This run uses the ASAP7 PDK with modified .lib files. The gates' delay, capacitance and power values were changed, so the results differ from those of the original ASAP7. The other PDK files (.lef, .gds, wire RC) are unchanged.

<file path="src/rtl/mips_multicycle_control_if.sv">
// Bundle between the multicycle control FSM and the shared datapath / memory.
// The controller owns the master modport; the datapath side uses slave.
interface mips_multicycle_control_if #(
  parameter int CNT_W = 32
) ();
  logic [5:0]       opcode;
  logic             zero;
  logic             mem_ready;

  logic             PCWrite;
  logic             PCWriteCond;
  logic             IorD;
  logic             MemRead;
  logic             MemWrite;
  logic             MemToReg;
  logic             IRWrite;
  logic             RegDst;
  logic             RegWrite;
  logic             ALUSrcA;
  logic [1:0]       ALUSrcB;
  logic [1:0]       ALUOp;
  logic [1:0]       PCSource;

  logic             retired;
  logic             trap;
  logic [CNT_W-1:0] cycle_count;
  logic [CNT_W-1:0] instr_count;

  modport master (
    input  opcode, zero, mem_ready,
    output PCWrite, PCWriteCond, IorD, MemRead, MemWrite, MemToReg, IRWrite,
           RegDst, RegWrite, ALUSrcA, ALUSrcB, ALUOp, PCSource,
           retired, trap, cycle_count, instr_count
  );

  modport slave (
    output opcode, zero, mem_ready,
    input  PCWrite, PCWriteCond, IorD, MemRead, MemWrite, MemToReg, IRWrite,
           RegDst, RegWrite, ALUSrcA, ALUSrcB, ALUOp, PCSource,
           retired, trap, cycle_count, instr_count
  );
endinterface

</file>
<file path="src/rtl/mips_multicycle_control.sv">
// Multicycle MIPS control FSM with memory-ready timeout, illegal-opcode trap and
// saturating counters. Define MIPS_MC_ADDI_EN to add the addi execute/write-back path.
module mips_multicycle_control #(
  parameter int CNT_W   = 32,
  parameter int TIMEOUT = 255
) (
  input  logic                      clk,
  input  logic                      reset_n,
  mips_multicycle_control_if.master bus
);

  localparam int WAIT_W = (TIMEOUT < 2) ? 1 : $clog2(TIMEOUT + 1);

  localparam logic [5:0] OP_RTYPE = 6'b000000;
  localparam logic [5:0] OP_J     = 6'b000010;
  localparam logic [5:0] OP_BEQ   = 6'b000100;
  localparam logic [5:0] OP_LW    = 6'b100011;
  localparam logic [5:0] OP_SW    = 6'b101011;
`ifdef MIPS_MC_ADDI_EN
  localparam logic [5:0] OP_ADDI  = 6'b001000;
`endif

  typedef enum logic [3:0] {
    S_FETCH,
    S_DECODE,
    S_MEM_ADDR,
    S_MEM_READ,
    S_MEM_WB,
    S_MEM_WRITE,
    S_EXECUTE,
    S_R_WB,
    S_BRANCH,
    S_JUMP,
    S_TRAP
`ifdef MIPS_MC_ADDI_EN
    ,
    S_ADDI_EXEC,
    S_ADDI_WB
`endif
  } state_e;

  // Moore controls; IRWrite and the FETCH part of PCWrite depend on mem_ready
  // and are combined at the output instead.
  typedef struct packed {
    logic       pc_write;
    logic       pc_write_cond;
    logic       i_or_d;
    logic       mem_read;
    logic       mem_write;
    logic       mem_to_reg;
    logic       reg_dst;
    logic       reg_write;
    logic       alu_src_a;
    logic [1:0] alu_src_b;
    logic [1:0] alu_op;
    logic [1:0] pc_source;
  } ctl_t;

  function automatic ctl_t state_ctl(state_e s);
    ctl_t c;
    c = '0;
    case (s)
      S_FETCH: begin
        c.mem_read  = 1'b1;
        c.alu_src_b = 2'b01;
      end
      S_DECODE:    c.alu_src_b = 2'b11;
      S_MEM_ADDR: begin
        c.alu_src_a = 1'b1;
        c.alu_src_b = 2'b10;
      end
      S_MEM_READ: begin
        c.mem_read = 1'b1;
        c.i_or_d   = 1'b1;
      end
      S_MEM_WB: begin
        c.mem_to_reg = 1'b1;
        c.reg_write  = 1'b1;
      end
      S_MEM_WRITE: begin
        c.mem_write = 1'b1;
        c.i_or_d    = 1'b1;
      end
      S_EXECUTE: begin
        c.alu_src_a = 1'b1;
        c.alu_op    = 2'b10;
      end
      S_R_WB: begin
        c.reg_dst   = 1'b1;
        c.reg_write = 1'b1;
      end
      S_BRANCH: begin
        c.alu_src_a     = 1'b1;
        c.alu_op        = 2'b01;
        c.pc_write_cond = 1'b1;
        c.pc_source     = 2'b01;
      end
      S_JUMP: begin
        c.pc_write  = 1'b1;
        c.pc_source = 2'b10;
      end
`ifdef MIPS_MC_ADDI_EN
      S_ADDI_EXEC: begin
        c.alu_src_a = 1'b1;
        c.alu_src_b = 2'b10;
      end
      S_ADDI_WB:   c.reg_write = 1'b1;
`endif
      default:     c = '0;
    endcase
    return c;
  endfunction

  state_e            state_q, state_d;
  logic [WAIT_W-1:0] wait_q, wait_d;
  logic [5:0]        op_q, op_d;
  logic [CNT_W-1:0]  cycle_q, cycle_d;
  logic [CNT_W-1:0]  instr_q, instr_d;
  ctl_t              ctl_q;
  logic              retired_q, trap_q;
  logic              retire_d, mem_wait;

  // The ALU zero flag is gated with PCWriteCond in the datapath, not here.
  logic unused_zero;
  assign unused_zero = bus.zero;

  always_comb begin
    // NOTE: every next-state signal gets a default first, so no path leaves one unassigned and infers a latch.
    state_d  = state_q;
    op_d     = op_q;
    retire_d = 1'b0;
    mem_wait = 1'b0;

    case (state_q)
      S_FETCH: begin
        if (bus.mem_ready) state_d = S_DECODE;
        else               mem_wait = 1'b1;
      end
      S_DECODE: begin
        op_d = bus.opcode;
        case (bus.opcode)
          OP_LW, OP_SW: state_d = S_MEM_ADDR;
          OP_RTYPE:     state_d = S_EXECUTE;
          OP_BEQ:       state_d = S_BRANCH;
          OP_J:         state_d = S_JUMP;
`ifdef MIPS_MC_ADDI_EN
          OP_ADDI:      state_d = S_ADDI_EXEC;
`endif
          default:      state_d = S_TRAP;
        endcase
      end
      S_MEM_ADDR: state_d = (op_q == OP_SW) ? S_MEM_WRITE : S_MEM_READ;
      S_MEM_READ: begin
        if (bus.mem_ready) state_d = S_MEM_WB;
        else               mem_wait = 1'b1;
      end
      S_MEM_WB: begin
        retire_d = 1'b1;
        state_d  = S_FETCH;
      end
      S_MEM_WRITE: begin
        if (bus.mem_ready) begin
          retire_d = 1'b1;
          state_d  = S_FETCH;
        end else begin
          mem_wait = 1'b1;
        end
      end
      S_EXECUTE: state_d = S_R_WB;
      S_R_WB, S_BRANCH, S_JUMP: begin
        retire_d = 1'b1;
        state_d  = S_FETCH;
      end
`ifdef MIPS_MC_ADDI_EN
      S_ADDI_EXEC: state_d = S_ADDI_WB;
      S_ADDI_WB: begin
        retire_d = 1'b1;
        state_d  = S_FETCH;
      end
`endif
      S_TRAP:  state_d = S_TRAP;
      default: state_d = S_TRAP;
    endcase

    // wait_q counts earlier stalled cycles, so this is the TIMEOUT-th one.
    if (mem_wait && (wait_q == WAIT_W'(TIMEOUT - 1))) state_d = S_TRAP;

    if (state_d != state_q) wait_d = '0;
    else if (mem_wait)      wait_d = wait_q + 1'b1;
    else                    wait_d = wait_q;

    cycle_d = cycle_q;
    if ((state_q != S_TRAP) && (cycle_q != '1)) cycle_d = cycle_q + 1'b1;

    instr_d = instr_q;
    if (retire_d && (instr_q != '1)) instr_d = instr_q + 1'b1;
  end

  always_ff @(posedge clk or negedge reset_n) begin
    // NOTE: sequential state uses non-blocking assignments only, and every register here has an async reset value.
    if (!reset_n) begin
      state_q   <= S_FETCH;
      wait_q    <= '0;
      op_q      <= '0;
      cycle_q   <= '0;
      instr_q   <= '0;
      ctl_q     <= state_ctl(S_FETCH);
      retired_q <= 1'b0;
      trap_q    <= 1'b0;
    end else begin
      state_q   <= state_d;
      wait_q    <= wait_d;
      op_q      <= op_d;
      cycle_q   <= cycle_d;
      instr_q   <= instr_d;
      ctl_q     <= state_ctl(state_d);
      retired_q <= retire_d;
      trap_q    <= (state_d == S_TRAP);
    end
  end

  logic fetch_ready;
  assign fetch_ready = (state_q == S_FETCH) && bus.mem_ready;

  assign bus.PCWrite     = ctl_q.pc_write | fetch_ready;
  assign bus.IRWrite     = fetch_ready;
  assign bus.PCWriteCond = ctl_q.pc_write_cond;
  assign bus.IorD        = ctl_q.i_or_d;
  assign bus.MemRead     = ctl_q.mem_read;
  assign bus.MemWrite    = ctl_q.mem_write;
  assign bus.MemToReg    = ctl_q.mem_to_reg;
  assign bus.RegDst      = ctl_q.reg_dst;
  assign bus.RegWrite    = ctl_q.reg_write;
  assign bus.ALUSrcA     = ctl_q.alu_src_a;
  assign bus.ALUSrcB     = ctl_q.alu_src_b;
  assign bus.ALUOp       = ctl_q.alu_op;
  assign bus.PCSource    = ctl_q.pc_source;
  assign bus.retired     = retired_q;
  assign bus.trap        = trap_q;
  assign bus.cycle_count = cycle_q;
  assign bus.instr_count = instr_q;

endmodule

</file>
<file path="src/flat_wrapper.sv">
// flat-port wrapper written by rule: the top's interface ports become plain ports
module mips_multicycle_control_flat 
#(
  parameter int CNT_W   = 32,
  parameter int TIMEOUT = 255
)
  (clk, reset_n, bus_opcode, bus_zero, bus_mem_ready, bus_PCWrite, bus_PCWriteCond, bus_IorD, bus_MemRead, bus_MemWrite, bus_MemToReg, bus_IRWrite, bus_RegDst, bus_RegWrite, bus_ALUSrcA, bus_ALUSrcB, bus_ALUOp, bus_PCSource, bus_retired, bus_trap, bus_cycle_count, bus_instr_count);
  mips_multicycle_control_if #(.CNT_W(CNT_W)) bus_i ();
  input  logic clk;
  input  logic reset_n;
  input wire logic [$bits(bus_i.opcode)-1:0] bus_opcode;
  input wire logic [$bits(bus_i.zero)-1:0] bus_zero;
  input wire logic [$bits(bus_i.mem_ready)-1:0] bus_mem_ready;
  output wire logic [$bits(bus_i.PCWrite)-1:0] bus_PCWrite;
  output wire logic [$bits(bus_i.PCWriteCond)-1:0] bus_PCWriteCond;
  output wire logic [$bits(bus_i.IorD)-1:0] bus_IorD;
  output wire logic [$bits(bus_i.MemRead)-1:0] bus_MemRead;
  output wire logic [$bits(bus_i.MemWrite)-1:0] bus_MemWrite;
  output wire logic [$bits(bus_i.MemToReg)-1:0] bus_MemToReg;
  output wire logic [$bits(bus_i.IRWrite)-1:0] bus_IRWrite;
  output wire logic [$bits(bus_i.RegDst)-1:0] bus_RegDst;
  output wire logic [$bits(bus_i.RegWrite)-1:0] bus_RegWrite;
  output wire logic [$bits(bus_i.ALUSrcA)-1:0] bus_ALUSrcA;
  output wire logic [$bits(bus_i.ALUSrcB)-1:0] bus_ALUSrcB;
  output wire logic [$bits(bus_i.ALUOp)-1:0] bus_ALUOp;
  output wire logic [$bits(bus_i.PCSource)-1:0] bus_PCSource;
  output wire logic [$bits(bus_i.retired)-1:0] bus_retired;
  output wire logic [$bits(bus_i.trap)-1:0] bus_trap;
  output wire logic [$bits(bus_i.cycle_count)-1:0] bus_cycle_count;
  output wire logic [$bits(bus_i.instr_count)-1:0] bus_instr_count;
  assign bus_i.opcode = bus_opcode;
  assign bus_i.zero = bus_zero;
  assign bus_i.mem_ready = bus_mem_ready;
  assign bus_PCWrite = bus_i.PCWrite;
  assign bus_PCWriteCond = bus_i.PCWriteCond;
  assign bus_IorD = bus_i.IorD;
  assign bus_MemRead = bus_i.MemRead;
  assign bus_MemWrite = bus_i.MemWrite;
  assign bus_MemToReg = bus_i.MemToReg;
  assign bus_IRWrite = bus_i.IRWrite;
  assign bus_RegDst = bus_i.RegDst;
  assign bus_RegWrite = bus_i.RegWrite;
  assign bus_ALUSrcA = bus_i.ALUSrcA;
  assign bus_ALUSrcB = bus_i.ALUSrcB;
  assign bus_ALUOp = bus_i.ALUOp;
  assign bus_PCSource = bus_i.PCSource;
  assign bus_retired = bus_i.retired;
  assign bus_trap = bus_i.trap;
  assign bus_cycle_count = bus_i.cycle_count;
  assign bus_instr_count = bus_i.instr_count;
  mips_multicycle_control #(.CNT_W(CNT_W), .TIMEOUT(TIMEOUT)) u_core (.clk(clk), .reset_n(reset_n), .bus(bus_i));
endmodule
</file>
<file path="config.mk">
export PLATFORM = asap7
export DESIGN_NAME = mips_multicycle_control_flat
export DESIGN_NICKNAME = d
export VERILOG_FILES = /design/src/rtl/mips_multicycle_control_if.sv /design/src/rtl/mips_multicycle_control.sv /design/src/flat_wrapper.sv
export SDC_FILE = /design/constraint.sdc
export NUM_CORES = 1
export LEC_CHECK = 0
export ABC_AREA = 1
export BC_NLDM_LIB_FILES = /design/modified/asap7sc7p5t_AO_RVT_FF_nldm_211120.lib /design/modified/asap7sc7p5t_INVBUF_RVT_FF_nldm_220122.lib /design/modified/asap7sc7p5t_OA_RVT_FF_nldm_211120.lib /design/modified/asap7sc7p5t_SIMPLE_RVT_FF_nldm_211120.lib /design/modified/asap7sc7p5t_SEQ_RVT_FF_nldm_220123.lib
export BUFFER_PORTS_ARGS = -buffer_cell BUFx2_ASAP7_75t_R
export CAP_MARGIN = 30
export CORE_MARGIN = 1
export CORE_UTILIZATION = 35
export CORNER = BC
export DETAILED_ROUTE_END_ITERATION = 10
export PLACE_DENSITY = 0.63
export RECOVER_POWER = 100
export SLEW_MARGIN = 25
export SYNTH_ARGS = -nofsm -noshare
export SYNTH_HDL_FRONTEND = slang
export SYNTH_SLANG_ARGS = --single-unit
</file>
<file path="constraint.sdc">
# times in ps, capacitances in fF
create_clock -name clk -period 455 [get_ports clk]
set_input_delay 22.75 -clock clk [delete_from_list [all_inputs] [get_ports clk]]
set_output_delay 22.75 -clock clk [all_outputs]
set_load 0.5 [all_outputs]
</file>
<file path="asap7_excerpts/config.mk">
# From asap7/config.mk (excerpt)
# A value set with ?= is a default, which the design's own settings replace.
export DONT_USE_CELLS          = *x1p*_ASAP7* *xp*_ASAP7*
export DONT_USE_CELLS          += SDF* ICG*
export PLACE_DENSITY ?= 0.60
export MIN_ROUTING_LAYER       ?= M2
export MIN_CLK_ROUTING_LAYER   ?= M4
export MAX_ROUTING_LAYER       ?= M7
</file>
<file path="asap7_excerpts/tech.lef">
# From asap7/lef/asap7_tech_1x_201209.lef (excerpt)
LAYER M1
  TYPE ROUTING ;
  DIRECTION VERTICAL ;
  PITCH 0.036 ;
  WIDTH 0.018 ;
END M1
LAYER M2
  TYPE ROUTING ;
  DIRECTION HORIZONTAL ;
  WIDTH 0.018 ;
  PITCH 0.045 0.036 ;
END M2
LAYER M3
  TYPE ROUTING ;
  DIRECTION VERTICAL ;
  PITCH 0.036 ;
  WIDTH 0.018 ;
END M3
LAYER M4
  TYPE ROUTING ;
  DIRECTION HORIZONTAL ;
  PITCH 0.048 ;
  WIDTH 0.024 ;
END M4
LAYER M5
  TYPE ROUTING ;
  DIRECTION VERTICAL ;
  PITCH 0.048 ;
  WIDTH 0.024 ;
END M5
LAYER M6
  TYPE ROUTING ;
  DIRECTION HORIZONTAL ;
  PITCH 0.064 ;
  WIDTH 0.032 ;
END M6
LAYER M7
  TYPE ROUTING ;
  DIRECTION VERTICAL ;
  PITCH 0.064 ;
  WIDTH 0.032 ;
  TYPE ROUTING ;
  DIRECTION VERTICAL ;
END M7
# From asap7/lef/asap7sc7p5t_28_R_1x_220121a.lef (excerpt)
SITE asap7sc7p5t
  CLASS CORE ;
  SIZE 0.054 BY 0.270 ;
END asap7sc7p5t
</file>
<file path="asap7_excerpts/setRC.tcl">
# From asap7/setRC.tcl (excerpt)
# kohm/um and fF/um, for estimates until the routed wires are extracted.
set_layer_rc -layer M2 -resistance 4.62311E-02 -capacitance 1.84542E-01
set_layer_rc -layer M3 -resistance 3.63251E-02 -capacitance 1.53955E-01
set_layer_rc -layer M4 -resistance 2.03083E-02 -capacitance 1.89434E-01
set_layer_rc -layer M5 -resistance 1.93005E-02 -capacitance 1.71593E-01
set_layer_rc -layer M6 -resistance 1.18619E-02 -capacitance 1.76146E-01
set_layer_rc -layer M7 -resistance 1.25311E-02 -capacitance 1.47030E-01
set_wire_rc -signal -resistance 3.23151E-02 -capacitance 1.73323E-01
set_wire_rc -clock -resistance 5.13971E-02 -capacitance 1.44549E-01
</file>
<file path="asap7_excerpts/modified/cells.lib">
/* modified .lib: these are not the original PDK's values */
/* An excerpt, not the whole library; the values are the modified ones that the flow read. It holds,
   for a selection of cell families, the type with the most total area after synthesis (run 1). Some
   cells of the worst setup path after synthesis (run 1) are included. Delay tables are given for
   some arcs of that path, cut to the rows and columns near its slews and loads. Further tables are
   examples, with their first few index points only. All files have the units and conditions of the
   first. Everything else is left out. */
/* /design/modified/asap7sc7p5t_AO_RVT_FF_nldm_211120.lib (modified) */
library (asap7sc7p5t_AO_RVT_FF_nldm_211120) {
  delay_model : table_lookup;
  capacitive_load_unit (1,ff);
  leakage_power_unit : "1pW";
  time_unit : "1ps";
  voltage_unit : "1V";
  nom_voltage : 0.77;
  lu_table_template (delay_template_7x7_x1) {
    variable_1 : input_net_transition;
    variable_2 : total_output_net_capacitance;
  }
  cell (AOI21x1_ASAP7_75t_R) {
    area : 0.11664;
    leakage_power () {
      value : 61.4024;
    }
    pin (Y) {
      direction : output;
      function : "(!A1 * !B) + (!A2 * !B)";
      timing () {
        related_pin : "A1";
        timing_sense : negative_unate;
        timing_type : combinational;
        cell_rise (delay_template_7x7_x1) {
          index_1 ("5, 10, 20");
          index_2 ("0.36, 0.72, 1.44");
          values ( \
            "8.17635, 9.59599, 12.3009", \
            "9.46444, 11.0426, 13.7944", \
            "11.2268, 13.044, 16.2883" \
          );
        }
      }
    }
    pin (A1) {
      direction : input;
      capacitance : 1.32658;
    }
    pin (A2) {
      direction : input;
      capacitance : 1.16605;
    }
    pin (B) {
      direction : input;
      capacitance : 1.32853;
    }
  }
}
/* /design/modified/asap7sc7p5t_INVBUF_RVT_FF_nldm_220122.lib (modified) */
library (asap7sc7p5t_INVBUF_RVT_FF_nldm_211120) {
  lu_table_template (delay_template_7x7_x1) {
    variable_1 : input_net_transition;
    variable_2 : total_output_net_capacitance;
  }
  power_lut_template (power_template_7x7_x1) {
    variable_1 : input_transition_time;
    variable_2 : total_output_net_capacitance;
  }
  cell (BUFx12f_ASAP7_75t_R) {
    area : 0.26244;
    leakage_power () {
      value : 349.646;
    }
    pin (Y) {
      direction : output;
      function : "A";
      timing () {
        related_pin : "A";
        timing_sense : positive_unate;
        timing_type : combinational;
        cell_rise (delay_template_7x7_x1) {
          index_1 ("10, 20, 40, 80");
          index_2 ("11.52, 23.04");
          values ( \
            "22.4152, 27.1691", \
            "26.1294, 30.9034", \
            "31.2224, 36.0769", \
            "37.8772, 42.7997" \
          );
        }
      }
    }
    pin (A) {
      direction : input;
      capacitance : 2.99201;
    }
  }
  cell (INVx1_ASAP7_75t_R) {
    area : 0.04374;
    leakage_power () {
      value : 21.2005;
    }
    pin (Y) {
      direction : output;
      function : "!A";
      timing () {
        related_pin : "A";
        timing_sense : negative_unate;
        timing_type : combinational;
        cell_rise (delay_template_7x7_x1) {
          index_1 ("5, 10");
          index_2 ("0.72, 1.44");
          values ( \
            "6.94988, 9.59248", \
            "8.92764, 11.8428" \
          );
        }
      }
      internal_power () {
        related_pin : "A";
        rise_power (power_template_7x7_x1) {
          index_1 ("5, 10, 20");
          index_2 ("0.72, 1.44, 2.88");
          values ( \
            "0.117086, 0.120587, 0.123461", \
            "0.112733, 0.114841, 0.116974", \
            "0.114254, 0.115077, 0.115764" \
          );
        }
      }
    }
    pin (A) {
      direction : input;
      capacitance : 0.724739;
    }
  }
}
/* /design/modified/asap7sc7p5t_OA_RVT_FF_nldm_211120.lib (modified) */
library (asap7sc7p5t_OA_RVT_FF_nldm_211120) {
  lu_table_template (delay_template_7x7_x1) {
    variable_1 : input_net_transition;
    variable_2 : total_output_net_capacitance;
  }
  cell (OAI21x1_ASAP7_75t_R) {
    area : 0.11664;
    leakage_power () {
      value : 65.018;
    }
    pin (Y) {
      direction : output;
      function : "(!A1 * !A2) + (!B)";
      timing () {
        related_pin : "A1";
        timing_sense : negative_unate;
        timing_type : combinational;
        cell_rise (delay_template_7x7_x1) {
          index_1 ("5, 10");
          index_2 ("0.72, 1.44, 2.88");
          values ( \
            "11.2837, 14.1193, 19.6056", \
            "13.5117, 16.3028, 21.8059" \
          );
        }
      }
    }
    pin (A1) {
      direction : input;
      capacitance : 1.23921;
    }
    pin (A2) {
      direction : input;
      capacitance : 1.07892;
    }
    pin (B) {
      direction : input;
      capacitance : 1.37889;
    }
  }
}
/* /design/modified/asap7sc7p5t_SIMPLE_RVT_FF_nldm_211120.lib (modified) */
library (asap7sc7p5t_SIMPLE_RVT_FF_nldm_250407) {
  lu_table_template (delay_template_7x7) {
    variable_1 : input_net_transition;
    variable_2 : total_output_net_capacitance;
  }
  power_lut_template (power_template_7x7) {
    variable_1 : input_transition_time;
    variable_2 : total_output_net_capacitance;
  }
  cell (AND3x1_ASAP7_75t_R) {
    area : 0.08748;
    cell_leakage_power : 55.4548;
    leakage_power () {
      value : 55.4548;
    }
    pin (Y) {
      direction : output;
      function : "(A * B * C)";
      timing () {
        related_pin : "A";
        timing_sense : positive_unate;
        timing_type : combinational;
        cell_rise (delay_template_7x7) {
          index_1 ("5, 10");
          index_2 ("0.72, 1.44");
          values ( \
            "18.4396, 21.4365", \
            "19.9096, 22.8898" \
          );
        }
      }
    }
    pin (A) {
      direction : input;
      capacitance : 0.705588;
    }
    pin (B) {
      direction : input;
      capacitance : 0.661443;
    }
    pin (C) {
      direction : input;
      capacitance : 0.69705;
    }
  }
  cell (NAND2x1_ASAP7_75t_R) {
    area : 0.08748;
    cell_leakage_power : 66.4507;
    leakage_power () {
      value : 66.4507;
    }
    pin (Y) {
      direction : output;
      function : "(!A) + (!B)";
    }
    pin (A) {
      direction : input;
      capacitance : 1.18688;
    }
    pin (B) {
      direction : input;
      capacitance : 1.1886;
    }
  }
  cell (NAND2x2_ASAP7_75t_R) {
    area : 0.1458;
    pin (Y) {
      direction : output;
      function : "(!A) + (!B)";
      timing () {
        related_pin : "A";
        timing_sense : negative_unate;
        timing_type : combinational;
        cell_rise (delay_template_7x7) {
          index_1 ("20, 40");
          index_2 ("1.44, 2.88, 5.76, 11.52");
          values ( \
            "14.9147, 17.879, 22.8956, 32.3483", \
            "19.9804, 23.7927, 30.3344, 40.8907" \
          );
        }
      }
    }
    pin (A) {
      direction : input;
      capacitance : 2.309;
    }
    pin (B) {
      direction : input;
      capacitance : 2.44394;
    }
  }
  cell (NOR2x1_ASAP7_75t_R) {
    area : 0.08748;
    cell_leakage_power : 27.5237;
    leakage_power () {
      value : 27.5237;
    }
    pin (Y) {
      direction : output;
      function : "(!A * !B)";
      internal_power () {
        related_pin : "B";
        rise_power (power_template_7x7) {
          index_1 ("5, 10, 20");
          index_2 ("0.72, 1.44, 2.88");
          values ( \
            "0.728471, 0.745306, 0.758846", \
            "0.709754, 0.723715, 0.742114", \
            "0.706446, 0.71353, 0.725264" \
          );
        }
      }
    }
    pin (A) {
      direction : input;
      capacitance : 0.849763;
    }
    pin (B) {
      direction : input;
      capacitance : 0.861268;
    }
  }
  cell (NOR2x2_ASAP7_75t_R) {
    area : 0.1458;
    pin (Y) {
      direction : output;
      function : "(!A * !B)";
      timing () {
        related_pin : "A";
        timing_sense : negative_unate;
        timing_type : combinational;
        cell_fall (delay_template_7x7) {
          index_1 ("20, 40");
          index_2 ("2.88, 5.76, 11.52");
          values ( \
            "13.4106, 17.3945, 24.4579", \
            "17.3128, 22.482, 30.8903" \
          );
        }
      }
      timing () {
        related_pin : "B";
        timing_sense : negative_unate;
        timing_type : combinational;
        cell_rise (delay_template_7x7) {
          index_1 ("40, 80");
          index_2 ("2.88, 5.76");
          values ( \
            "15.7042, 21.7742", \
            "20.09, 28.0351" \
          );
        }
        cell_fall (delay_template_7x7) {
          index_1 ("20, 40, 80, 160");
          index_2 ("1.44, 2.88, 5.76");
          values ( \
            "9.20304, 11.8996, 16.2192", \
            "11.5843, 15.0896, 20.7369", \
            "14.7521, 19.3568, 26.8037", \
            "19.0006, 25.0619, 34.7533" \
          );
        }
      }
    }
    pin (A) {
      direction : input;
      capacitance : 1.64448;
    }
    pin (B) {
      direction : input;
      capacitance : 1.73673;
    }
  }
  cell (OR4x1_ASAP7_75t_R) {
    area : 0.10206;
    cell_leakage_power : 55.315;
    leakage_power () {
      value : 55.315;
    }
    pin (Y) {
      direction : output;
      function : "(A) + (B) + (C) + (D)";
      timing () {
        related_pin : "A";
        timing_sense : positive_unate;
        timing_type : combinational;
        cell_rise (delay_template_7x7) {
          index_1 ("5, 10, 20");
          index_2 ("0.72, 1.44, 2.88");
          values ( \
            "14.1974, 17.1288, 22.6264", \
            "16.226, 19.1609, 24.6746", \
            "19.0223, 22.0157, 27.5764" \
          );
        }
      }
    }
    pin (A) {
      direction : input;
      capacitance : 0.624084;
    }
    pin (B) {
      direction : input;
      capacitance : 0.582963;
    }
    pin (C) {
      direction : input;
      capacitance : 0.581717;
    }
    pin (D) {
      direction : input;
      capacitance : 0.598921;
    }
  }
  cell (TIEHIx1_ASAP7_75t_R) {
    area : 0.04374;
    cell_leakage_power : 0.717822;
    leakage_power () {
      value : 0.717822;
    }
    pin (H) {
      direction : output;
      function : "1";
    }
  }
  cell (XOR2x2_ASAP7_75t_R) {
    area : 0.16038;
    cell_leakage_power : 148.257;
    leakage_power () {
      value : 148.257;
    }
    pin (Y) {
      direction : output;
      function : "(A * !B) + (!A * B)";
      timing () {
        related_pin : "A";
        timing_sense : non_unate;
        timing_type : combinational;
        cell_rise (delay_template_7x7) {
          index_1 ("5, 10");
          index_2 ("1.44, 2.88");
          values ( \
            "35.4411, 39.4075", \
            "37.6923, 41.6651" \
          );
        }
      }
    }
    pin (A) {
      direction : input;
      capacitance : 1.12528;
    }
    pin (B) {
      direction : input;
      capacitance : 1.22237;
    }
  }
}
/* /design/modified/asap7sc7p5t_SEQ_RVT_FF_nldm_220123.lib (modified) */
library (asap7sc7p5t_SEQ_RVT_FF_nldm_220123) {
  lu_table_template (delay_template_7x7) {
    variable_1 : input_net_transition;
    variable_2 : total_output_net_capacitance;
  }
  power_lut_template (passive_power_template_7x1) {
    variable_1 : input_transition_time;
  }
  cell (DFFASRHQNx1_ASAP7_75t_R) {
    area : 0.37908;
    leakage_power () {
      value : 169.697;
    }
    pin (QN) {
      direction : output;
      function : "IQN";
      timing () {
        related_pin : "CLK";
        timing_sense : non_unate;
        timing_type : rising_edge;
        cell_rise (delay_template_7x7) {
          index_1 ("5, 10, 20");
          index_2 ("2.88, 5.76");
          values ( \
            "84.7389, 102.45", \
            "87.5351, 105.242", \
            "92.4902, 110.203" \
          );
        }
      }
    }
    pin (CLK) {
      direction : input;
      capacitance : 0.568562;
      internal_power () {
        when : "(!D * !RESETN * !SETN * !QN)";
        rise_power (passive_power_template_7x1) {
          index_1 ("5, 10");
          values ( \
            "0.23415, 0.230762" \
          );
        }
      }
    }
    pin (D) {
      direction : input;
      capacitance : 0.704475;
    }
    pin (RESETN) {
      direction : input;
      capacitance : 0.907287;
    }
    pin (SETN) {
      direction : input;
      capacitance : 1.31584;
    }
    ff (IQN,IQNN) {
      clear : "!SETN";
      clocked_on : "CLK";
      next_state : "!D";
      preset : "!RESETN";
    }
  }
}
</file>
# results with the modified .lib
=== Use of the excerpt's cells after synthesis (run 1) ===
{| class="wikitable"
|+ Instances and area
! cell !! number !! area (um2)
|-
| DFFASRHQNx1 || 96 || 36.392
|-
| NOR2x1 || 233 || 20.383
|-
| INVx1 || 129 || 5.642
|-
| NAND2x1 || 53 || 4.636
|-
| XOR2x2 || 26 || 4.170
|-
| NOR2x2 || 28 || 4.082
|-
| AND3x1 || 16 || 1.400
|-
| AOI21x1 || 12 || 1.400
|-
| NAND2x2 || 8 || 1.166
|-
| BUFx12f || 2 || 0.525
|-
| OAI21x1 || 3 || 0.350
|-
| OR4x1 || 3 || 0.306
|-
| TIEHIx1 || 1 || 0.044
|-
| types not in the excerpt (18) || 118 || 15.017
|-
| all cells || 728 || 95.514
|}

=== Cell delays on the worst setup path before layout (run 1) ===
OpenSTA, ideal clock, no wires.

* Path type: reg-to-reg
* Launch clock arrival: 0.0 ps

{| class="wikitable"
|+ Arcs
! cell !! arc !! transitions !! input slew (ps) !! output load (fF) !! arc delay (ps)
|-
| DFFASRHQNx1 || CLK->QN || rise->rise || 0.0 || 3.68 || 86.9
|-
| NOR2x2 || B->Y || rise->fall || 58.6 || 4.55 || 20.8
|-
| NAND2x2 || A->Y || fall->rise || 26.2 || 4.10 || 22.0
|-
| NOR2x2 || A->Y || rise->fall || 26.0 || 4.17 || 16.5
|-
| NAND2x2 || B->Y || fall->rise || 19.1 || 5.28 || 20.0
|-
| NOR3x2 || A->Y || rise->fall || 31.0 || 3.77 || 16.6
|-
| NAND2x2 || B->Y || fall->rise || 26.2 || 5.04 || 21.8
|-
| NOR3x2 || A->Y || rise->fall || 28.3 || 8.24 || 22.8
|-
| NOR2x2 || B->Y || fall->rise || 45.4 || 5.07 || 21.1
|-
| BUFx12f || A->Y || rise->rise || 27.8 || 11.56 || 28.1
|-
| BUFx12f || A->Y || rise->rise || 16.2 || 16.71 || 26.9
|-
| NOR2x2 || B->Y || rise->fall || 20.1 || 1.64 || 9.6
|-
| NOR2x2 || A->Y || fall->rise || 16.7 || 0.70 || 8.2
|}

* Arrival: 321.3 ps
* Data required time: 427.7 ps
* Path slack: 106.4 ps

# results with the modified .lib
==> run_summary.xml, run 1 <==
<?xml version="1.0" encoding="UTF-8"?>
<metrics>
  <group name="cts">
    <metric name="clk-insertion-delay-late" unit="ps">80</metric>
    <metric name="clk_pin_slew" unit="ps">35</metric>
    <metric name="clock_path_buffers" unit="">2</metric>
    <metric name="clock-sinks" unit="">96</metric>
    <metric name="tritoncts" unit="">done</metric>
    <metric name="numCtsBuffers" unit="">9</metric>
    <metric name="ctsRootBufferMaster" unit="">BUFx4_ASAP7_75t_R</metric>
    <metric name="postCtsResizedCells" unit="">0</metric>
    <metric name="cts.htree.levels" unit="">3</metric>
  </group>
  <group name="die">
    <metric name="dieHeight" unit="um">18.5</metric>
    <metric name="die-area" unit="um^2">343</metric>
    <metric name="core-area" unit="um^2">267</metric>
    <metric name="die-width" unit="um">18.5</metric>
    <metric name="placementRows" unit="">60</metric>
    <metric name="ioPinCount" unit="">92</metric>
    <metric name="floorplan.initialDensity" unit="%">35.8</metric>
  </group>
  <group name="critical_path">
    <metric name="worstSetupPathType" unit="">register to register</metric>
    <metric name="minimum_setup_slack_among_reg_to_reg_paths" unit="ps">29</metric>
    <metric name="cp_data_required_time" unit="ps">512</metric>
    <metric name="r2r-end" unit="">u_core.bus.cycle_count[29]</metric>
    <metric name="reg2regPathDepth" unit="">11</metric>
    <metric name="cp-end-kind" unit="">register</metric>
    <metric name="crit_path_max_fanout" unit="">12</metric>
    <metric name="worst-endpoint-arrival" unit="ps">482</metric>
    <metric name="reg2reg_start" unit="">u_core.bus.cycle_count[1]</metric>
    <metric name="worst_setup_path_start_kind" unit="">register</metric>
  </group>
  <group name="detailed_routing">
    <metric name="route.m4.wl" unit="um">117</metric>
    <metric name="vias_per_cell" unit="">5.75</metric>
    <metric name="totalWireLength" unit="um">1700</metric>
    <metric name="drc" unit="">0</metric>
    <metric name="detail_route.wl_per_cell" unit="um">1.58</metric>
    <metric name="maxUsedRoutingLayer" unit="">M5</metric>
    <metric name="drt_pass1_iterations" unit="">3</metric>
    <metric name="ant_nets" unit="">0</metric>
    <metric name="dr_total_vias" unit="">6164</metric>
    <metric name="drt_iter0_markers" unit="">123</metric>
    <metric name="routed-wl-m3" unit="um">817</metric>
    <metric name="m2_routed_wirelength_after_detailed_routing" unit="um">714</metric>
  </group>
  <group name="finish">
    <metric name="final_layout_net_count" unit="">957</metric>
    <metric name="synthToLayoutAreaGrowth" unit="%">17.0</metric>
    <metric name="antenna_cells_inserted" unit="">0</metric>
    <metric name="final_core_utilization" unit="%">41.9</metric>
    <metric name="drive_above_1_share" unit="%">22.7</metric>
    <metric name="num-fill-cells" unit="">1470</metric>
  </group>
  <group name="pwr">
    <metric name="total_leakage_power" unit="uW">0.0400</metric>
    <metric name="irDropWorstVdd" unit="mV">4.46</metric>
    <metric name="power.density" unit="mW/mm^2">11000</metric>
  </group>
  <group name="synth">
    <metric name="synth_adder_area_share" unit="%">0</metric>
    <metric name="synth_compound_gate_area_share" unit="%">3.25</metric>
    <metric name="netlist-cell-type-count" unit="">31</metric>
    <metric name="yosys.area_share.simple" unit="%">45.7</metric>
    <metric name="synth-xor-area-share" unit="%">4.55</metric>
    <metric name="yosys_register_bits" unit="">96</metric>
    <metric name="post_synth_inst_count" unit="">728</metric>
    <metric name="yosys_warnings" unit="">1</metric>
    <metric name="largest_family_of_logic_cells_by_synthesized_area" unit="">simple AND/OR/NAND/NOR gates</metric>
    <metric name="synth_area_per_cell" unit="um^2">0.131</metric>
    <metric name="post_synth_instance_area" unit="um^2">95.5</metric>
    <metric name="synth_sequential_area_ratio" unit="%">38.1</metric>
  </group>
  <group name="sta">
    <metric name="min_period" unit="ps">426</metric>
    <metric name="final.setup_skew" unit="ps">7.32</metric>
    <metric name="fin_crit_sh" unit="%">93.6</metric>
    <metric name="max_freq" unit="MHz">2350</metric>
    <metric name="final-max-slew-violation-count" unit="">0</metric>
    <metric name="final-setup-viol-count" unit="">0</metric>
    <metric name="rsz0062_at_grt" unit="">false</metric>
    <metric name="worst_pin_slew" unit="ps">275</metric>
    <metric name="hold_violations" unit="">0</metric>
    <metric name="slew_headroom" unit="%">14.1</metric>
    <metric name="tns" unit="ps">0</metric>
    <metric name="final.setup.worst_slack" unit="ps">29.3</metric>
  </group>
  <group name="run_status">
    <metric name="status" unit="">finished clean</metric>
  </group>
  <group name="hold_path">
    <metric name="timing.hold.worst_endpoint" unit="">u_core.bus.ALUOp[1]</metric>
    <metric name="worstHoldStart" unit="">bus_opcode[5]</metric>
    <metric name="hold_removal_path_class" unit="">primary input to register</metric>
    <metric name="worstHoldPathCells" unit="">6</metric>
  </group>
  <group name="global_routing">
    <metric name="pin_count_of_the_biggest_net_entering_global_routing" unit="">52</metric>
    <metric name="grt_usage" unit="%">6.21</metric>
    <metric name="first_pass_grt_wire_length" unit="um">2790</metric>
    <metric name="grt_overflow" unit="">0</metric>
    <metric name="first_global_vias" unit="">5920</metric>
  </group>
  <group name="placed_design">
    <metric name="place.port_buffers" unit="">90</metric>
    <metric name="dpl.hpwl" unit="um">1280</metric>
    <metric name="dp_worst_setup_slack" unit="ps">42.4</metric>
    <metric name="gpl.final_weighted_congestion" unit="">0.524</metric>
  </group>
  <group name="run">
    <metric name="timing.max_cap.violations" unit="">0</metric>
  </group>
</metrics>
sequential cells by signal (all words and copies together), names as in the netlist, 2 cells and up:
register,cells
u_core.bus.ALUOp,2
u_core.bus.ALUSrcB,2
u_core.bus.cycle_count,32
u_core.bus.instr_count,32
u_core.op_q,6
u_core.state_q,4
u_core.wait_q,8
worst max-delay path by stage:
stage	to	depth (start not counted)	from
after floorplan	u_core.bus.instr_count[18]	12	u_core.bus.instr_count[1]
after global placement	u_core.bus.cycle_count[2]	11	u_core.bus.cycle_count[1]
after detailed placement	u_core.bus.cycle_count[0]	11	u_core.bus.cycle_count[1]
after CTS	u_core.bus.cycle_count[5]	11	u_core.bus.cycle_count[1]
after global routing	u_core.wait_q[7]	11	u_core.state_q[3]
final	u_core.bus.cycle_count[29]	11	u_core.bus.cycle_count[1]
synthesized netlist by cell type, drive strengths merged:
library cell	n	share of area, %
NOR2	261	26
INV	142	6.7
DFFASRHQN	96	38
NAND2	61	6.1
NOR3	50	8.8
XOR2	27	4.5
AND3	16	1.5
AND2	15	1.4
AOI21	12	1.5
BUF	12	1.6
AO21	10	0.92
NAND3	6	1.0
AND4	5	0.53
OA21	3	0.32
OAI21	3	0.37
OR4	3	0.32
AND5	2	0.24
OR3	2	0.18
AOI211	1	0.18
TIEHI	1	0.046
repair_timing:
| item | CTS | global route |
|---|---|---|
| hold buffers | 26 | 0 |
| setup buffers | 0 | 0 |
| hold endpoints to repair | 60 | 0 |
| endpoints found under the setup margin | 0 | 0 |
worst max-delay path, stage by stage (launching register included):
cell and delay (ps):
DFFASRHQNx1_ASAP7_75t_R 106, NOR3x1_ASAP7_75t_R 40, NAND2x2_ASAP7_75t_R 29, NOR3x2_ASAP7_75t_R 19
NAND2x2_ASAP7_75t_R 23, NOR2x2_ASAP7_75t_R 11, NAND2x1_ASAP7_75t_R 22, NOR3x1_ASAP7_75t_R 50
BUFx2_ASAP7_75t_R 61, NOR3x1_ASAP7_75t_R 18, NOR2x1_ASAP7_75t_R 11, NOR2x1_ASAP7_75t_R 9
per-layer routing:
layer,up-vias,global-route usage [%]
M7,-,0
M6,0,0
M5,0,1.57
M4,57,1.82
M3,206,12.3
M2,3406,14.7
M1,2495,-
power by group:
group	total (uW)	leakage, uW	switching [uW]	internal [uW]
logic	729	0.0299	424	306
clock network	191	0.000818	129	62.5
registers	310	0.00932	64.3	245
total	1230	0.0400	617	613
per-stage QoR:
step                instance area [um^2]  cells  power, uW  hold WS, ps
global route                         112   1072       1300        0.726
global placement                     109   1028       1050         43.6
finish                               112   1072       1230         3.72
floorplan                           99.7    823        946        -24.4
CTS                                  113   1070       1270        0.284
detailed placement                   109   1028       1060         43.8
area by class of cell:
type,instances,area (um^2),share of cell area (%)
multi-input combinational,477,50.2,44.9
clock buffer,11,1.17,1.04
sequential,96,36.4,32.6
tie,96,4.20,3.76
timing repair buffer,125,9.13,8.16
clock inverter,5,0.875,0.782
inverter,142,6.33,5.66
tap,120,3.50,3.13
layout by cell type, fill, tap and decap left out, drive strengths merged:
cell and count:
XOR2 27, DFFASRHQN 96, INV 145, BUF 136, AND4 5, NAND2 61, OA21 3, OR4 3
AND3 16, AO21 10, NOR2 261, AND2 15, OAI21 3, CKINVDC 2, OR3 2, NOR3 50
AND5 2, AOI211 1, TIEHI 96, AOI21 12, NAND3 6
kinds of logic (layout without fill, tap and decap cells):
logic type | count (synthesis) | after routing
simple gates | 421 | 421
xor+xnor | 27 | 27
other cells | 1 | 96
flops | 96 | 96
buf+inv | 154 | 283
compound gates | 29 | 29
(Power assumes the default switching activity.)
==> inputs of run 2 (changes only) <==
--- a/config.mk
+++ b/config.mk
@@ -9,6 +9,7 @@
 export BC_NLDM_LIB_FILES = /design/modified/asap7sc7p5t_AO_RVT_FF_nldm_211120.lib /design/modified/asap7sc7p5t_INVBUF_RVT_FF_nldm_220122.lib /design/modified/asap7sc7p5t_OA_RVT_FF_nldm_211120.lib /design/modified/asap7sc7p5t_SIMPLE_RVT_FF_nldm_211120.lib /design/modified/asap7sc7p5t_SEQ_RVT_FF_nldm_220123.lib
 export BUFFER_PORTS_ARGS = -buffer_cell BUFx2_ASAP7_75t_R
 export CAP_MARGIN = 30
+export CORE_ASPECT_RATIO = 1.4
 export CORE_MARGIN = 1
 export CORE_UTILIZATION = 35
 export CORNER = BC
# results with the modified .lib
==> run 2 against run 1 <==
Compared with the run above:
- fmax rose by 2.4%
- clock power down 3%
- critical path depth unchanged
- hold slack improved by 4.0 ps
- critical path type unchanged
- global-route usage rose by 0.12 points
- clock skew fell by 1.2 ps
- sequential power is essentially flat
- flip-flop and latch count unchanged
- first-iteration DRC count down 50%
==> run_summary.xml, run 2 (synthesis gave the netlist of run 1 again) <==
<?xml version="1.0" encoding="UTF-8"?>
<metrics>
  <group name="global_routing">
    <metric name="pin_count_of_the_biggest_net_entering_global_routing" unit="">42</metric>
    <metric name="first_pass_grt_wire_length" unit="um">2820</metric>
    <metric name="grt_usage" unit="%">6.33</metric>
    <metric name="first_global_vias" unit="">6000</metric>
    <metric name="grt_overflow" unit="">0</metric>
  </group>
  <group name="detailed_routing">
    <metric name="drt_iter0_markers" unit="">62</metric>
    <metric name="detail_route.wl_per_cell" unit="um">1.55</metric>
    <metric name="drt_pass1_iterations" unit="">3</metric>
    <metric name="dr_total_vias" unit="">6025</metric>
    <metric name="totalWireLength" unit="um">1700</metric>
    <metric name="drc" unit="">0</metric>
    <metric name="vias_per_cell" unit="">5.50</metric>
    <metric name="ant_nets" unit="">0</metric>
  </group>
  <group name="pwr">
    <metric name="p_sw" unit="uW">605</metric>
    <metric name="combinationalPowerShare" unit="%">59.7</metric>
    <metric name="totalPowerFinal" unit="uW">1230</metric>
    <metric name="power.sequential.fraction" unit="%">25.1</metric>
    <metric name="clock_power_share" unit="%">15.2</metric>
    <metric name="switching_share" unit="%">49.3</metric>
    <metric name="irDropWorstVdd" unit="mV">3.12</metric>
    <metric name="power.density" unit="mW/mm^2">10900</metric>
    <metric name="total_leakage_power" unit="uW">0.0401</metric>
    <metric name="p_int" unit="uW">622</metric>
  </group>
  <group name="hold_path">
    <metric name="hold_removal_path_class" unit="">primary input to register</metric>
  </group>
  <group name="sta">
    <metric name="fin_crit_sh" unit="%">91.4</metric>
    <metric name="slew_headroom" unit="%">26.1</metric>
    <metric name="tns" unit="ps">0</metric>
    <metric name="final-max-slew-violation-count" unit="">0</metric>
    <metric name="final.setup_skew" unit="ps">6.15</metric>
    <metric name="final-setup-viol-count" unit="">0</metric>
    <metric name="min_period" unit="ps">416</metric>
    <metric name="max_freq" unit="MHz">2400</metric>
    <metric name="hold_violations" unit="">0</metric>
    <metric name="worst_pin_slew" unit="ps">236</metric>
    <metric name="rsz0062_at_grt" unit="">false</metric>
    <metric name="final.setup.worst_slack" unit="ps">39.2</metric>
  </group>
  <group name="die">
    <metric name="die-width" unit="um">16.0</metric>
    <metric name="dieHeight" unit="um">21.5</metric>
    <metric name="ioPinCount" unit="">92</metric>
    <metric name="placementRows" unit="">72</metric>
    <metric name="floorplan.initialDensity" unit="%">35.3</metric>
    <metric name="core-area" unit="um^2">271</metric>
    <metric name="die-area" unit="um^2">344</metric>
  </group>
  <group name="finish">
    <metric name="num-fill-cells" unit="">1430</metric>
    <metric name="drive_above_1_share" unit="%">22.7</metric>
    <metric name="final_core_utilization" unit="%">41.4</metric>
    <metric name="layout.cells.most_common" unit="">NOR2x1_ASAP7_75t_R</metric>
    <metric name="synthToLayoutAreaGrowth" unit="%">17.5</metric>
    <metric name="finish.instance_area" unit="um^2">112</metric>
    <metric name="layout.cells.most_common_list" unit="">NOR2x1_ASAP7_75t_R (244), INVx1_ASAP7_75t_R (136), BUFx2_ASAP7_75t_R (124)</metric>
    <metric name="area_of_the_multi_input_gates" unit="um^2">50.2</metric>
    <metric name="sequential_cell_area" unit="um^2">36.4</metric>
    <metric name="final_layout_net_count" unit="">958</metric>
    <metric name="antenna_cells_inserted" unit="">0</metric>
  </group>
  <group name="cts">
    <metric name="numCtsBuffers" unit="">9</metric>
    <metric name="clock_path_buffers" unit="">2</metric>
    <metric name="clk-insertion-delay-late" unit="ps">80</metric>
    <metric name="ctsRootBufferMaster" unit="">BUFx4_ASAP7_75t_R</metric>
    <metric name="cts.htree.levels" unit="">3</metric>
    <metric name="clock-sinks" unit="">96</metric>
    <metric name="tritoncts" unit="">done</metric>
    <metric name="clk_pin_slew" unit="ps">33</metric>
  </group>
  <group name="placed_design">
    <metric name="dpl_cell_area" unit="um^2">110</metric>
    <metric name="gpl.final_weighted_congestion" unit="">0.554</metric>
    <metric name="dp_worst_setup_slack" unit="ps">62.8</metric>
    <metric name="dpl.hpwl" unit="um">1320</metric>
    <metric name="place.port_buffers" unit="">90</metric>
  </group>
  <group name="critical_path">
    <metric name="cp-end-kind" unit="">register</metric>
    <metric name="worst-endpoint-arrival" unit="ps">474</metric>
    <metric name="worst_setup_path_start_kind" unit="">register</metric>
    <metric name="cp_data_required_time" unit="ps">513</metric>
    <metric name="crit_path_max_fanout" unit="">12</metric>
    <metric name="worstSetupPathType" unit="">register to register</metric>
  </group>
  <group name="run">
    <metric name="timing.max_cap.violations" unit="">0</metric>
  </group>
  <group name="run_status">
    <metric name="status" unit="">finished clean</metric>
  </group>
</metrics>
-- run 2: critical path: stages, from the launching register on --
cell and delay [ps]:
DFFASRHQNx1_ASAP7_75t_R 107, NOR3x1_ASAP7_75t_R 32, NAND2x1_ASAP7_75t_R 31, NOR3x2_ASAP7_75t_R 18, NAND2x1_ASAP7_75t_R 26, NOR2x2_ASAP7_75t_R 15
NAND2x2_ASAP7_75t_R 14, NOR3x1_ASAP7_75t_R 36, NOR2x2_ASAP7_75t_R 38, INVx2_ASAP7_75t_R 45, NOR2x1_ASAP7_75t_R 15, NOR2x1_ASAP7_75t_R 9
-- run 2: worst paths after layout --
| check | from | end | slack, ps | depth (start not counted) |
|---|---|---|---|---|
| min | bus_opcode[5] | u_core.state_q[3] | 8 | 7 |
| max | u_core.bus.cycle_count[1] | u_core.bus.cycle_count[3] | 39 | 11 |
| min reg2reg | u_core.bus.cycle_count[31] | u_core.bus.cycle_count[31] | 77 | 1 |
| max reg2reg | u_core.bus.cycle_count[1] | u_core.bus.cycle_count[3] | 39 | 11 |
| min in group asynchronous | reset_n | u_core.wait_q[7] | 46 | 6 |
| max in group asynchronous | reset_n | u_core.bus.ALUSrcB[0] | 303 | 6 |
-- run 2: cell type report --
type	count	share of cell area, %
tap	144	3.74
inverter	142	5.63
timing repair buffer	126	8.29
multi-input combinational	477	44.8
tie	96	3.74
sequential	96	32.4
clock buffer	13	1.26
clock inverter	2	0.156
-- run 2: metrics by stage --
stage	instances	hold slack, ps
6_report	1096	7.67
2_1_floorplan	823	-24.4
4_1_cts	1095	1.24
3_3_place_gp	1054	29.3
3_5_place_dp	1054	29.4
5_1_grt	1096	4.23
-- run 2: power groups by stage --
| stage | combinational [uW] | sequential (uW) | clock [uW] |
|---|---|---|---|
| detailed placement | 743 | 315 | 0 |
| CTS | 762 | 310 | 194 |
| finish | 732 | 308 | 186 |
| global placement | 740 | 315 | 0 |
| floorplan | 634 | 313 | 0 |
| global route | 776 | 314 | 202 |
-- run 2: what timing repair did --
action,CTS,global route
hold buffers,26,1
setup buffers,0,0
endpoints found under the hold margin,56,3
gates resized for setup,0,0
-- run 2: layer usage --
metal  global-route usage (%)  up-vias  routed length [um]
M1                          -     2496                   -
M2                       12.9     3303                 649
M3                       13.9      175                 891
M4                       1.81       51                  98
M5                       2.17        0                  56
M6                          0        0                   0
M7                          0        -                   0
==> inputs of run 3 (changes only) <==
--- a/config.mk
+++ b/config.mk
@@ -6,6 +6,7 @@
 export NUM_CORES = 1
 export LEC_CHECK = 0
 export ABC_AREA = 1
+export ABC_CLOCK_PERIOD_IN_PS = 455
 export BC_NLDM_LIB_FILES = /design/modified/asap7sc7p5t_AO_RVT_FF_nldm_211120.lib /design/modified/asap7sc7p5t_INVBUF_RVT_FF_nldm_220122.lib /design/modified/asap7sc7p5t_OA_RVT_FF_nldm_211120.lib /design/modified/asap7sc7p5t_SIMPLE_RVT_FF_nldm_211120.lib /design/modified/asap7sc7p5t_SEQ_RVT_FF_nldm_220123.lib
 export BUFFER_PORTS_ARGS = -buffer_cell BUFx2_ASAP7_75t_R
 export CAP_MARGIN = 30
==> constraint.sdc (replaced) <==
# times in ps, capacitances in fF
create_clock -name clk -period 455 [get_ports clk]
set_input_delay 45.5 -clock clk [delete_from_list [all_inputs] [get_ports clk]]
set_output_delay 45.5 -clock clk [all_outputs]
set_load 0.5 [all_outputs]
# results with the modified .lib
==> run 3 against run 2 <==
Compared with the run above:
- sequential share of layout area about the same
- total power up 1.1%
- cell count down 0.91%
- via count down 0.83%
- design area about the same
- fmax about the same
- flip-flop and latch count unchanged
- critical endpoint is now u_core.bus.ALUSrcA
- largest cell class unchanged
- highest routed layer unchanged
==> run_summary.xml, run 3 (synthesis gave the netlist of run 1 again) <==
<?xml version="1.0" encoding="UTF-8"?>
<metrics>
  <group name="sta">
    <metric name="final-setup-viol-count" unit="">0</metric>
    <metric name="rsz0062_at_grt" unit="">false</metric>
    <metric name="final.setup.worst_slack" unit="ps">39.0</metric>
    <metric name="hold_violations" unit="">0</metric>
    <metric name="max_freq" unit="MHz">2400</metric>
    <metric name="final-max-slew-violation-count" unit="">0</metric>
    <metric name="tns" unit="ps">0</metric>
    <metric name="fin_crit_sh" unit="%">91.4</metric>
    <metric name="final.setup_skew" unit="ps">5.58</metric>
    <metric name="slew_headroom" unit="%">18.0</metric>
    <metric name="min_period" unit="ps">416</metric>
    <metric name="worst_pin_slew" unit="ps">263</metric>
  </group>
  <group name="die">
    <metric name="die-width" unit="um">16.0</metric>
    <metric name="ioPinCount" unit="">92</metric>
    <metric name="placementRows" unit="">72</metric>
    <metric name="core-area" unit="um^2">271</metric>
    <metric name="floorplan.initialDensity" unit="%">35.3</metric>
    <metric name="die-area" unit="um^2">344</metric>
    <metric name="dieHeight" unit="um">21.5</metric>
  </group>
  <group name="run_status">
    <metric name="status" unit="">finished clean</metric>
  </group>
  <group name="hold_path">
    <metric name="worstHoldPathCells" unit="">4</metric>
    <metric name="worstHoldStart" unit="">bus_opcode[3]</metric>
    <metric name="timing.hold.worst_endpoint" unit="">u_core.op_q[3]</metric>
    <metric name="hold_removal_path_class" unit="">primary input to register</metric>
  </group>
  <group name="pwr">
    <metric name="power.density" unit="mW/mm^2">11100</metric>
    <metric name="total_leakage_power" unit="uW">0.0400</metric>
    <metric name="irDropWorstVdd" unit="mV">3.13</metric>
  </group>
  <group name="global_routing">
    <metric name="pin_count_of_the_biggest_net_entering_global_routing" unit="">49</metric>
    <metric name="first_global_vias" unit="">5981</metric>
    <metric name="grt_overflow" unit="">0</metric>
    <metric name="grt_usage" unit="%">6.34</metric>
    <metric name="first_pass_grt_wire_length" unit="um">2820</metric>
  </group>
  <group name="detailed_routing">
    <metric name="dr_total_vias" unit="">5975</metric>
    <metric name="vias_per_cell" unit="">5.50</metric>
    <metric name="ant_nets" unit="">0</metric>
    <metric name="drt_pass1_iterations" unit="">3</metric>
    <metric name="drc" unit="">0</metric>
    <metric name="totalWireLength" unit="um">1710</metric>
    <metric name="detail_route.wl_per_cell" unit="um">1.57</metric>
    <metric name="drt_iter0_markers" unit="">49</metric>
  </group>
  <group name="critical_path">
    <metric name="worstSetupPathType" unit="">register to register</metric>
    <metric name="cp_data_required_time" unit="ps">514</metric>
    <metric name="path_cells" unit="">NAND2x1 -&gt; INVx1 -&gt; NAND2x2 -&gt; INVx2 -&gt; NAND2x1 -&gt; NAND2x1 -&gt; NOR3x1 -&gt; NOR2x1 -&gt; NOR2x2 -&gt; INVx1 -&gt; NOR2x1 -&gt; NOR2x1 -&gt; INVx1</metric>
    <metric name="worst-endpoint-arrival" unit="ps">475</metric>
    <metric name="r2r-end" unit="">u_core.bus.ALUSrcA</metric>
    <metric name="crit_path_max_incr_delay" unit="ps">114</metric>
    <metric name="worst_setup_path_start_kind" unit="">register</metric>
    <metric name="cp-end-kind" unit="">register</metric>
    <metric name="reg2regPathDepth" unit="">13</metric>
    <metric name="minimum_setup_slack_among_reg_to_reg_paths" unit="ps">39</metric>
    <metric name="crit_path_max_fanout" unit="">15</metric>
    <metric name="reg2reg_start" unit="">u_core.state_q[2]</metric>
    <metric name="cp_slowest_cell" unit="">DFFASRHQNx1_ASAP7_75t_R</metric>
  </group>
  <group name="run">
    <metric name="timing.max_cap.violations" unit="">0</metric>
  </group>
  <group name="cts">
    <metric name="numCtsBuffers" unit="">9</metric>
    <metric name="ctsRootBufferMaster" unit="">BUFx4_ASAP7_75t_R</metric>
    <metric name="clock-sinks" unit="">96</metric>
    <metric name="tritoncts" unit="">done</metric>
    <metric name="clk_pin_slew" unit="ps">34</metric>
    <metric name="clk-insertion-delay-late" unit="ps">81</metric>
    <metric name="cts.htree.levels" unit="">3</metric>
    <metric name="clock_path_buffers" unit="">2</metric>
  </group>
  <group name="finish">
    <metric name="synthToLayoutAreaGrowth" unit="%">17.4</metric>
    <metric name="drive_above_1_share" unit="%">22.0</metric>
    <metric name="num-fill-cells" unit="">1415</metric>
    <metric name="layout.cells.most_common" unit="">NOR2x1_ASAP7_75t_R</metric>
    <metric name="antenna_cells_inserted" unit="">0</metric>
    <metric name="final_core_utilization" unit="%">41.4</metric>
    <metric name="layout.cells.most_common_list" unit="">NOR2x1_ASAP7_75t_R (243), INVx1_ASAP7_75t_R (137), BUFx2_ASAP7_75t_R (113)</metric>
    <metric name="final_layout_net_count" unit="">947</metric>
  </group>
  <group name="placed_design">
    <metric name="gpl.final_weighted_congestion" unit="">0.559</metric>
    <metric name="dp_worst_setup_slack" unit="ps">58.8</metric>
    <metric name="dpl.hpwl" unit="um">1310</metric>
    <metric name="place.port_buffers" unit="">90</metric>
  </group>
</metrics>
run 3: cell types whose count changed in the layout (fill, tap and decap cells not counted), sizes merged:
cell,delta
BUF,-12
CKINVDC,+2
run 3: layer usage:
metal / up-vias / routed length, um / track usage (%)
M2: 3276 / 637 / 12.6
M7: - / 0 / 0
M5: 0 / 58 / 2.26
M1: 2475 / - / -
M3: 173 / 909 / 14.0
M4: 51 / 100 / 1.92
M6: 0 / 0 / 0
run 3: power breakdown:
group | internal, uW | switching, uW | total, uW
registers | 246 | 65.2 | 311
clock network | 86.4 | 129 | 215
logic | 296 | 418 | 714
run 3: worst max path at each step:
| stage | from | to | slack (ps) | cells after the start |
|---|---|---|---|---|
| 6_report | u_core.state_q[2] | u_core.bus.ALUSrcA | 39 | 13 |
| 5_1_grt | u_core.bus.cycle_count[1] | u_core.bus.cycle_count[23] | 22 | 11 |
| 4_1_cts | u_core.state_q[1] | u_core.wait_q[7] | 47 | 11 |
| 3_5_place_dp | u_core.state_q[1] | u_core.wait_q[0] | 59 | 11 |
| 3_3_place_gp | u_core.state_q[1] | u_core.wait_q[7] | 59 | 11 |
| 2_1_floorplan | u_core.bus.instr_count[1] | u_core.bus.instr_count[18] | 106 | 12 |
run 3: critical path, delay by kind of cell (launching register included):
kind / cells / cell delay [ps]
flip-flops: 1 / 114
buffers and inverters: 4 / 96
AND/OR/NAND/NOR: 9 / 181
run 3: what timing repair did:
| item | CTS | global route |
|---|---|---|
| hold buffers | 17 | 1 |
| endpoints found under the hold margin | 55 | 1 |
| setup buffers | 0 | 0 |
run 3: layout make-up:
type                    count  area [um^2]  share of cell area (%)
multi-input cells         477         50.3                    44.9
flip-flops and latches     96         36.4                    32.4
repair buffers            115         8.41                    7.50
inverters                 142         6.30                    5.61
well taps                 144         4.20                    3.74
tie cells                  96         4.20                    3.74
clock buffers              12         1.56                    1.39
clock inverters             4        0.787                   0.702
run 3: stage by stage:
stage	total power (uW)	cells	hold WS, ps	instance area (um^2)
6_report	1240	1086	13.8	112
5_1_grt	1300	1086	8.56	112
4_1_cts	1280	1085	0.266	113
3_5_place_dp	1060	1052	69.0	110
3_3_place_gp	1050	1052	69.3	110
2_1_floorplan	946	823	-1.70	99.7
